$ cat src/rtl/pulse_train_gen.sv
// Purpose: programmable periodic pulse generator (continuous or N-pulse burst) with en pausing.
// Latency: first pulse registered after edge P_l following an accepted go; done one cycle after drain.
// Backpressure: none; en low freezes all counters and forces pulse low until en returns.
//
// Ports:
//   clk, rst_n          clock, asynchronous active-low reset
//   go, stop            start request (IDLE only), synchronous abort (wins over go)
//   en                  count enable
//   mode                0 = continuous, 1 = burst (latched on go)
//   period, width       P and W in cycles (latched and clamped on go)
//   burst_n             pulses per burst (latched and clamped on go)
//   pulse, busy, done   registered pulse, not-IDLE flag, one-cycle completion strobe
//   pulse_cnt           pulses emitted since the last accepted go (wraps)
module pulse_train_gen #(
    parameter int CNT_W   = 8,
    parameter int BURST_W = 8
) (
    input  logic               clk,
    input  logic               rst_n,
    input  logic               go,
    input  logic               stop,
    input  logic               en,
    input  logic               mode,
    input  logic [CNT_W-1:0]   period,
    input  logic [CNT_W-1:0]   width,
    input  logic [BURST_W-1:0] burst_n,
    output logic               pulse,
    output logic               busy,
    output logic               done,
    output logic [BURST_W-1:0] pulse_cnt
);

    typedef enum logic [1:0] {
        IDLE  = 2'd0,
        RUN   = 2'd1,
        DRAIN = 2'd2
    } state_t;

    state_t state, state_nx;

    logic [CNT_W-1:0]   cnt, cnt_nx;
    logic [CNT_W-1:0]   wrem, wrem_nx;
    logic [BURST_W-1:0] pcnt_nx;
    logic               pulse_nx, done_nx;
    logic               latch;

    // Latched, clamped configuration
    logic [CNT_W-1:0]   p_l, w_l;
    logic [BURST_W-1:0] n_l;
    logic               mode_l;

    // Clamped view of the live config inputs, captured only on an accepted go
    logic [CNT_W-1:0]   p_clamp, w_clamp;
    logic [BURST_W-1:0] n_clamp;

    always_comb begin
        p_clamp = (period == '0) ? CNT_W'(1) : period;
        if (width == '0)
            w_clamp = CNT_W'(1);
        else if (width > p_clamp)
            w_clamp = p_clamp;
        else
            w_clamp = width;
        n_clamp = (burst_n == '0) ? BURST_W'(1) : burst_n;
    end

    logic terminal;
    logic last_pulse;

    // Clamping keeps cnt in 0..p_l-1, so equality with p_l-1 is the wrap point
    assign terminal   = (state == RUN) && en && (cnt == p_l - CNT_W'(1));
    assign last_pulse = mode_l && (pulse_cnt == n_l - BURST_W'(1));

    always_comb begin
        state_nx = state;
        cnt_nx   = cnt;
        wrem_nx  = wrem;
        pcnt_nx  = pulse_cnt;
        pulse_nx = 1'b0;
        done_nx  = 1'b0;
        latch    = 1'b0;

        if (stop) begin
            state_nx = IDLE;
            wrem_nx  = '0;
        end else begin
            case (state)
                IDLE: begin
                    if (go) begin
                        latch    = 1'b1;
                        state_nx = RUN;
                        cnt_nx   = '0;
                        wrem_nx  = '0;
                        pcnt_nx  = '0;
                    end
                end
                RUN: begin
                    if (en) begin
                        if (terminal) begin
                            cnt_nx   = '0;
                            pulse_nx = 1'b1;
                            // Start cycle is this one; wrem counts the cycles still owed
                            wrem_nx  = w_l - CNT_W'(1);
                            pcnt_nx  = pulse_cnt + BURST_W'(1);
                            if (last_pulse)
                                state_nx = DRAIN;
                        end else begin
                            cnt_nx = cnt + CNT_W'(1);
                            if (wrem != '0) begin
                                wrem_nx  = wrem - CNT_W'(1);
                                pulse_nx = 1'b1;
                            end
                        end
                    end
                end
                DRAIN: begin
                    if (en) begin
                        if (wrem != '0) begin
                            wrem_nx  = wrem - CNT_W'(1);
                            pulse_nx = 1'b1;
                        end else begin
                            state_nx = IDLE;
                            done_nx  = 1'b1;
                        end
                    end
                end
                default: begin
                    state_nx = IDLE;
                end
            endcase
        end
    end

    always_ff @(posedge clk or negedge rst_n) begin
        if (!rst_n)
            state <= IDLE;
        else
            state <= state_nx;
    end

    always_ff @(posedge clk or negedge rst_n) begin
        if (!rst_n) begin
            cnt       <= '0;
            wrem      <= '0;
            pulse_cnt <= '0;
            pulse     <= 1'b0;
            done      <= 1'b0;
            p_l       <= '0;
            w_l       <= '0;
            n_l       <= '0;
            mode_l    <= 1'b0;
        end else begin
            cnt       <= cnt_nx;
            wrem      <= wrem_nx;
            pulse_cnt <= pcnt_nx;
            pulse     <= pulse_nx;
            done      <= done_nx;
            if (latch) begin
                p_l    <= p_clamp;
                w_l    <= w_clamp;
                n_l    <= n_clamp;
                mode_l <= mode;
            end
        end
    end

    assign busy = (state != IDLE);

endmodule

$ cat config.mk
export PLATFORM = ihp-sg13g2
export DESIGN_NAME = pulse_train_gen
export DESIGN_NICKNAME = d
export VERILOG_FILES = /design/src/rtl/pulse_train_gen.sv
export SDC_FILE = /design/constraint.sdc
export NUM_CORES = 1
export LEC_CHECK = 0
export BUFFER_PORTS_ARGS = -buffer_cell sg13g2_buf_4
export CAP_MARGIN = 10
export CORE_MARGIN = 25
export CORE_UTILIZATION = 50
export CTS_CLUSTER_DIAMETER = 80
export DETAILED_ROUTE_END_ITERATION = 12
export PLACE_DENSITY = 0.69
export SYNTH_ARGS = -nofsm -noshare
export SYNTH_HDL_FRONTEND = slang
export SYNTH_SLANG_ARGS = --single-unit
$ cat constraint.sdc
create_clock -name clk -period 3.4 [get_ports clk]
set_input_delay 0.68 -clock clk [delete_from_list [all_inputs] [get_ports clk]]
set_output_delay 0.68 -clock clk [all_outputs]
set_load 0.02 [all_outputs]
==> results of run 1 <==
-- worst paths after layout --
check                               end  slack [ns]  cells after the start
setup / recovery           pulse_cnt[0]        1.49                      8
hold / removal                   w_l[7]        0.31                      2
setup reg to reg           pulse_cnt[0]        1.49                      8
hold reg to reg                  w_l[7]        0.31                      2
max in group asynchronous        cnt[6]        2.05                      4
min in group asynchronous        n_l[5]        0.65                      1
-- cells in the final DEF, fill, tap and decap left out, types with 11 or more instances in the layout --
cell type | synthesis | layout
dfrbpq_1 | 53 | 53
buf_4 | 3 | 49
o21ai_1 | 32 | 32
nand2_1 | 30 | 30
mux2_1 | 26 | 26
inv_1 | 22 | 25
nor2_1 | 24 | 24
buf_1 | 13 | 24
nand2b_1 | 19 | 19
a21oi_1 | 18 | 18
nor2b_1 | 15 | 15
a22oi_1 | 14 | 14
xnor2_1 | 13 | 13
nand3_1 | 13 | 13
xor2_1 | 11 | 11
nor4_1 | 11 | 11
nor3_1 | 11 | 11
-- kinds of logic after synthesis --
logic type | Yosys count | share of synthesized area
AOI/OAI and AO/OA | 82 | 0.134
and+or+nand+nor | 172 | 0.263
xor gates and xnor gates | 24 | 0.0548
DFF | 53 | 0.408
muxes | 27 | 0.0773
buffers and inverters | 49 | 0.0631
-- cell usage after synthesis, drive strengths merged --
master  number  area share
and2         5      0.0071
o21ai       32       0.046
buf         27       0.044
nand4        6       0.010
nand3       13       0.019
and3         3      0.0060
xnor2       13       0.030
xor2        11       0.025
nor3        15       0.026
dfrbpq      53        0.41
or2          9       0.013
nand3b       2      0.0040
and4         2      0.0046
a22oi       14       0.024
mux2        27       0.077
nor2b       15       0.021
or4          9       0.021
or3          5       0.010
nor4        15       0.033
nand2b      19       0.027
inv         22       0.019
a21o         9       0.018
a221oi       7       0.016
a21oi       20       0.030
nand2       30       0.034
nor2        24       0.027
-- cell type report --
class                   count  area (um2)
repair buffers             64         755
clock buffers               9         131
fillers                   676        5330
inverters                  22         120
flip-flops and latches     53        2600
clock inverters             3        16.3
multi-input cells         305        3360
-- worst max-delay path: stages, from the launching register on --
cell and delay, ns:
dfrbpq_1 0.24, or4_1 0.25, nor3_1 0.12, mux2_1 0.24, or4_1 0.26, buf_1 0.17, buf_1 0.20, a21oi_2 0.23
o21ai_1 0.09
-- sequential cells by signal, summed over array words and instances (netlist names), 2 cells and up --
name       cells
cnt            8
n_l            8
p_l            8
pulse_cnt      8
w_l            8
wrem           8
state          2
-- where the power goes --
part,total [mW],internal [mW],switching (mW)
combinational,0.309,0.155,0.153
clock,0.233,0.100,0.132
sequential,1.01,0.944,0.0608
-- metal layers --
metal / GRT usage / vias to the layer above / wire, um / part of all wire
Metal2: 0.151 / 1372 / 5860 / 0.50
Metal3: 0.103 / 67 / 5530 / 0.47
Metal1: - / 1572 / - / -
Metal4: 0 / 0 / 357 / 0.030
Metal5: 0 / - / 0 / 0
==> results_dict.tcl, run 1 <==
set metrics [dict create \
    track_usage 0.0621 \
    first_pass_iters 4 \
    synth_nets 437 \
    hold_buffers 0 \
    min-delay-start "w_l[7]" \
    design_area_um2 6980 \
    num_vias 3011 \
    utilization 0.567 \
    numPortBuffers 40 \
    total_power_mw 1.55 \
    antenna_found_initial 0 \
    critPathRequiredTime_ns 3.52 \
    cts.sinks 53 \
    cts_made_buffers 9 \
    path_max_fanout 8 \
    hold_viol_final 0 \
    slew_violations 0 \
    die_area_um2 26500 \
    start_kind "flop" \
    grt_pass1_wl_mm 19.0 \
    outcome "finished clean" \
    io_pins 41 \
    cts_root_buffer "buf_4" \
    synth_seq_cells 53 \
    placed_area_um2 6830 \
    gp_congestion 0.518 \
    drive_above_1_share 0.132 \
    clkTransAtPathRegs_ns 0.05 \
    dp_slack_ns 1.41 \
    synth.distinct_cells 33 \
    dp_hpwl_mm 9.30 \
    first_global_vias 3104 \
    syn-mean-instance-area_um2 15.6 \
    synth_area_um2 6360 \
    netlist_instances 407 \
    clk_path_buf_depth 2 \
    rsz0062_at_grt "no" \
    hold_path_class "reg2reg" \
    power.leakage_nw 371 \
    finalWorstSetupSlack_ns 1.49 \
    areaGrowthSynthToFinish_pct 9.76 \
    diodes 0 \
    fanout_violations 0 \
    worst_pin_slew_ns 0.340 \
    drc 0 \
    period_share 0.561 \
    htree_levels 3 \
    setup_viol 0 \
    hold_slack_ns 0.307 \
    ys_warn_count 1 \
    fin_cells 456 \
    arrival_ns 2.02 \
    crit_start "p_l[1]" \
    drt_iter0_drc 185 \
    end_kind "flop" \
    start_util 0.516 \
    die_x_um 163 \
    nNetsFinal 485 \
    drt-vias-per-instance 6.60 \
    slew_headroom 0.864 \
    vdd_ir_drop_max_v 0.00275 \
    placedCellCount 444 \
    cts-resized-gates 0 \
    yosysSeqAreaShare 0.408 \
    r2r_start "p_l[1]" \
    die_y_um 163 \
    fin_crit_ns 1.91 \
    routed_wl_mm 11.8 \
    cts_tree "built" \
    grt_max_degree 9 \
    wl_per_cell_um 25.8 \
    overflow 0 \
    clk_latency_ns 0.24 \
    rows 29 \
    tap_cells 0 \
    postRouteAntennaNets 0 \
    max_freq_mhz 525 \
    skew_ns 0.00597 \
    core_um2 12300 \
    postCtsSetupRepairBufs 0 \
    max-cap-violations 0 \
    power.density_nw_per_um2 222 \
    setup_tns_ns 0 \
    worstSetupPathType "reg2reg" \
]
Note: power is estimated with default switching activity, not from simulation.
==> inputs of run 2 (changes only) <==
ABC_AREA = 1   (was not set)
clock period = 1.9 ns   (was 3.4 ns; I/O delays follow)
==> run 2 against run 1 <==
Fmax up 13%. Sequential power up 80%. Sequential cell count unchanged. Critical path type unchanged. Highest routed layer unchanged.
==> results_dict.tcl, run 2 <==
set metrics [dict create \
    path_max_fanout 8 \
    die_x_um 162 \
    drt-vias-per-instance 5.64 \
    num_vias 3079 \
    max-cap-violations 0 \
    die_area_um2 26200 \
    rows 29 \
    diodes 0 \
    synth_seq_cells 53 \
    rsz0062_at_grt "no" \
    power.leakage_nw 354 \
    synth_top_area_share 0.414 \
    fin_crit_ns 1.69 \
    antenna_found_initial 0 \
    highest_layer "Metal4" \
    hold_path_class "reg2reg" \
    first_global_vias 3157 \
    yosysSeqAreaShare 0.414 \
    setup_tns_ns 0 \
    setup_viol 0 \
    track_usage 0.0606 \
    period_share 0.890 \
    cts.sinks 53 \
    gp_congestion 0.518 \
    r2r_start "p_l[0]" \
    tap_cells 0 \
    outcome "finished clean" \
    worstSetupPathType "reg2reg" \
    grt_pass1_wl_mm 18.5 \
    synth_top_flop_cell "dfrbpq_1" \
    dp_hpwl_mm 9.37 \
    end_kind "flop" \
    syn-mean-instance-area_um2 13.1 \
    clkTransAtPathRegs_ns 0.05 \
    yosys.area.top_type "dfrbpq_1" \
    grt_max_degree 9 \
    hold_buffers 0 \
    postRouteAntennaNets 0 \
    die_y_um 162 \
    max_freq_mhz 592 \
    routed-wl-metal3_mm 5.35 \
    min-delay-start "w_l[5]" \
    critPathRequiredTime_ns 2.02 \
    synth_area_um2 6270 \
    htree_levels 3 \
    drc 0 \
    cts_made_buffers 9 \
    routed_wl_mm 11.3 \
    cts_tree "built" \
    drive_above_1_share 0.121 \
    synth.most_common_cell "nand2_1" \
    num-fill-cells 702 \
    holdPathStages 2 \
    io_pins 41 \
    final_common_cell "nand2_1" \
    vdd_ir_drop_max_v 0.00467 \
    worst_pin_slew_ns 0.288 \
    synth_nets 510 \
    postCtsSetupRepairBufs 0 \
    metal4WireLength_um 362 \
    fanout_violations 0 \
    numPortBuffers 40 \
    regToRegEndpoint "wrem[6]" \
    fin_cells 546 \
    drt_iter0_drc 113 \
    nNetsFinal 575 \
    synth.distinct_cells 29 \
    core_um2 12200 \
    hold_viol_final 0 \
    mostFrequentLayoutCells "nand2_1 (96), nor2_1 (66), inv_1 (63)" \
    slew_violations 0 \
    slew_headroom 0.885 \
    first_pass_iters 4 \
    wl_per_cell_um 20.8 \
    ys_warn_count 1 \
    clk_path_buf_depth 2 \
    synthTopCellsByArea "dfrbpq_1 (41%), nand2_1 (11%), nor2_1 (7.6%), inv_1 (5.2%), a21oi_1 (4.9%)" \
    cts-resized-gates 0 \
    areaGrowthSynthToFinish_pct 12.1 \
    cts_root_buffer "buf_4" \
    start_kind "flop" \
    power.density_nw_per_um2 403 \
    wl_metal2_mm 5.62 \
    whs_endpoint "w_l[5]" \
    synth_common_cells "nand2_1 (96), nor2_1 (66), inv_1 (60)" \
    skew_ns 0.00841 \
    rrSetupSlack_ns 0.21 \
    start_util 0.514 \
    worstRegToRegCells 14 \
    placedCellCount 534 \
    netlist_instances 480 \
    arrival_ns 1.81 \
    overflow 0 \
    clk_latency_ns 0.23 \
]
[run 2: area by class of cell]
type                    instances  area (um2)  area share
multi-input cells             354        3180       0.452
clock buffers                   9         131      0.0186
inverters                      62         345      0.0490
clock inverters                 3        16.3     0.00232
flip-flops and latches         53        2600       0.369
repair buffers                 65         764       0.109
[run 2: metrics by stage]
step / area (um2) / worst slack, ns / hold slack, ns / power, mW / util
after floorplan: 6270 / 0.433 / 0.279 / 2.28 / -
after global placement: 6880 / 0.273 / 0.296 / 2.43 / 0.564
after detailed placement: 6880 / 0.223 / 0.304 / 2.44 / 0.564
after CTS: 7030 / 0.217 / 0.314 / 2.85 / 0.576
after global routing: 7030 / 0.0304 / 0.307 / 2.99 / 0.576
final: 7030 / 0.210 / 0.311 / 2.83 / 0.576
[run 2: routing by layer]
layer	global-route usage	vias up
Metal1	-	1701
Metal5	0	-
Metal3	0.103	61
Metal4	0.000692	0
Metal2	0.143	1317
[run 2: cell families after synthesis]
kind of cell / Yosys count / synth area share
XOR/XNOR: 25 / 0.0579
multiplexers: 5 / 0.0145
buffers and inverters: 73 / 0.0790
flip-flops: 53 / 0.414
AND/OR/NAND/NOR: 258 / 0.338
AO/OA/AOI/OAI: 66 / 0.0969
[run 2: how the worst max path moves through the flow]
stage	startpoint	to	slack [ns]	cells after the start
3_3_place_gp	en	state[0]	0.27	13
5_1_grt	p_l[0]	state[0]	0.03	13
6_report	p_l[0]	wrem[6]	0.21	14
3_5_place_dp	p_l[0]	state[0]	0.22	13
2_1_floorplan	state[0]	pulse_cnt[1]	0.43	14
4_1_cts	p_l[0]	state[0]	0.22	13
[run 2: critical path, cell delays in order, from the launching register on]
cell and delay (ns):
dfrbpq_1 0.25, nor2_2 0.10, nand3_1 0.15, nor2b_2 0.10
nand3_1 0.13, nand3_1 0.07, nand2_1 0.07, nor2b_2 0.15
nand2_2 0.09, buf_1 0.15, inv_1 0.10, nor2_1 0.05
nor2_1 0.06, nand2_1 0.08, nand2_1 0.04
[run 2: power breakdown]
part | internal, mW | total [mW] | switching [mW]
combinational | 0.271 | 0.598 | 0.328
sequential | 1.72 | 1.82 | 0.103
clock | 0.179 | 0.411 | 0.231
total | 2.17 | 2.83 | 0.662
==> inputs of run 3 (changes only) <==
SLEW_MARGIN = 40   (was not set)
clock period = 1.88 ns   (was 1.9 ns; I/O delays follow)
==> run 3 against run 2 <==
Clock power is 3% higher. Cell count is 0.37% lower. Hold slack worse by 0.0014 ns. Critical path type unchanged.
==> results_dict.tcl, run 3 (synthesized netlist as in run 2, its figures left out) <==
set metrics [dict create \
    whs_endpoint "pulse_cnt[3]" \
    drive_above_1_share 0.125 \
    finalWorstSetupSlack_ns 0.207 \
    wl_per_cell_um 20.9 \
    hold_path_class "reg2reg" \
    postCtsSetupRepairBufs 0 \
    drt_iter0_drc 175 \
    dp_hpwl_mm 9.26 \
    start_kind "flop" \
    holdPathStages 2 \
    dp_slack_ns 0.210 \
    cts_made_buffers 9 \
    io_pins 41 \
    routed-wl-metal3_mm 5.53 \
    r2r_start "p_l[0]" \
    crit_chain "nor2_2 -> nand3_1 -> nor2b_2 -> nand2_1 -> nand2_1 -> xnor2_1 -> nor2b_2 -> nand2_2 -> buf_1 -> inv_1 -> nor2_1 -> nor2_1 -> nand2_1 -> nand2_1" \
    drc 0 \
    critical-path-max-stage-delay_ns 0.23 \
    critPathRequiredTime_ns 2.00 \
    worstSetupPathType "reg2reg" \
    die_x_um 162 \
    outcome "finished clean" \
    fanout_violations 0 \
    htree_levels 3 \
    metal4WireLength_um 217 \
    max-cap-violations 0 \
    hold_buffers 0 \
    rows 29 \
    grt_pass1_wl_mm 18.7 \
    mostFrequentLayoutCells "nand2_1 (96), nor2_1 (66), inv_1 (63)" \
    clk_latency_ns 0.24 \
    numPortBuffers 40 \
    cts-resized-gates 0 \
    worst_pin_slew_ns 0.270 \
    min-delay-start "pulse_cnt[3]" \
    power.leakage_nw 352 \
    skew_ns 0.00800 \
    period_share 0.890 \
    die_y_um 162 \
    die_area_um2 26200 \
    cts_tree "built" \
    arrival_ns 1.79 \
    regToRegEndpoint "wrem[6]" \
    postRouteAntennaNets 0 \
    setup_tns_ns 0 \
    fin_crit_ns 1.67 \
    antenna_found_initial 0 \
    core_um2 12200 \
    path_max_fanout 8 \
    vdd_ir_drop_max_v 0.00417 \
    power.density_nw_per_um2 409 \
    hold_viol_final 0 \
    clkTransAtPathRegs_ns 0.05 \
    tap_cells 0 \
    setup_viol 0 \
    start_util 0.514 \
    diodes 0 \
    first_pass_iters 4 \
    cp_slowest_cell "dfrbpq_1" \
    slew_violations 0 \
    clk_path_buf_depth 2 \
    rrSetupSlack_ns 0.21 \
    slew_headroom 0.892 \
    nNetsFinal 573 \
    routed_wl_mm 11.4 \
    overflow 0 \
    worstRegToRegCells 14 \
    rsz0062_at_grt "no" \
    max_freq_mhz 598 \
    cts.sinks 53 \
    areaGrowthSynthToFinish_pct 12.0 \
    gp_congestion 0.507 \
    first_global_vias 3217 \
    end_kind "flop" \
    crit_top_cell "nand2_1" \
    track_usage 0.0617 \
    cts_root_buffer "buf_4" \
    grt_max_degree 9 \
    num_vias 3098 \
    drt-vias-per-instance 5.69 \
    wl_metal2_mm 5.62 \
    final_common_cell "nand2_1" \
    highest_layer "Metal5" \
]
-- run 3: final cells by class --
| class | instances | area [um2] |
|---|---|---|
| flip-flops and latches | 53 | 2600 |
| clock buffers | 9 | 131 |
| clock inverters | 3 | 16.3 |
| fillers | 708 | 5190 |
| inverters | 62 | 345 |
| multi-input cells | 354 | 3180 |
| repair buffers | 63 | 753 |
-- run 3: power breakdown --
group / switching (mW) / internal [mW]
combinational: 0.332 / 0.273
sequential: 0.104 / 1.74
clock: 0.241 / 0.181
total: 0.677 / 2.19
-- run 3: through the flow --
step           cells  power [mW]  hold slack [ns]  utilization  area (um2)
2_1_floorplan    480        2.30            0.279            -        6270
3_3_place_gp     532        2.45            0.296        0.563        6870
3_5_place_dp     532        2.47            0.299        0.563        6870
4_1_cts          544        2.89            0.301        0.575        7020
5_1_grt          544        3.03            0.279        0.575        7020
6_report         544        2.87            0.310        0.575        7020
-- run 3: how the worst max path moves through the flow --
stage,to,depth (start not counted),slack [ns],startpoint
after floorplan,pulse_cnt[1],14,0.41,state[0]
after global placement,w_l[4],14,0.24,width[5]
final,wrem[6],14,0.21,p_l[0]
after detailed placement,w_l[3],14,0.21,width[5]
after global routing,wrem[6],14,0.02,p_l[0]
after CTS,wrem[6],14,0.23,p_l[0]
-- run 3: critical path: cells and delay by family, from the launching register on --
kind / cells / cell delay, ns
and+or+nand+nor: 11 / 0.98
buffers and inverters: 2 / 0.26
DFF: 1 / 0.23
xor gates and xnor gates: 1 / 0.09
-- run 3: layer usage --
metal | GRT usage | up-vias
Metal5 | 0 | -
Metal2 | 0.143 | 1358
Metal1 | - | 1695
Metal3 | 0.107 | 43
Metal4 | 0 | 2
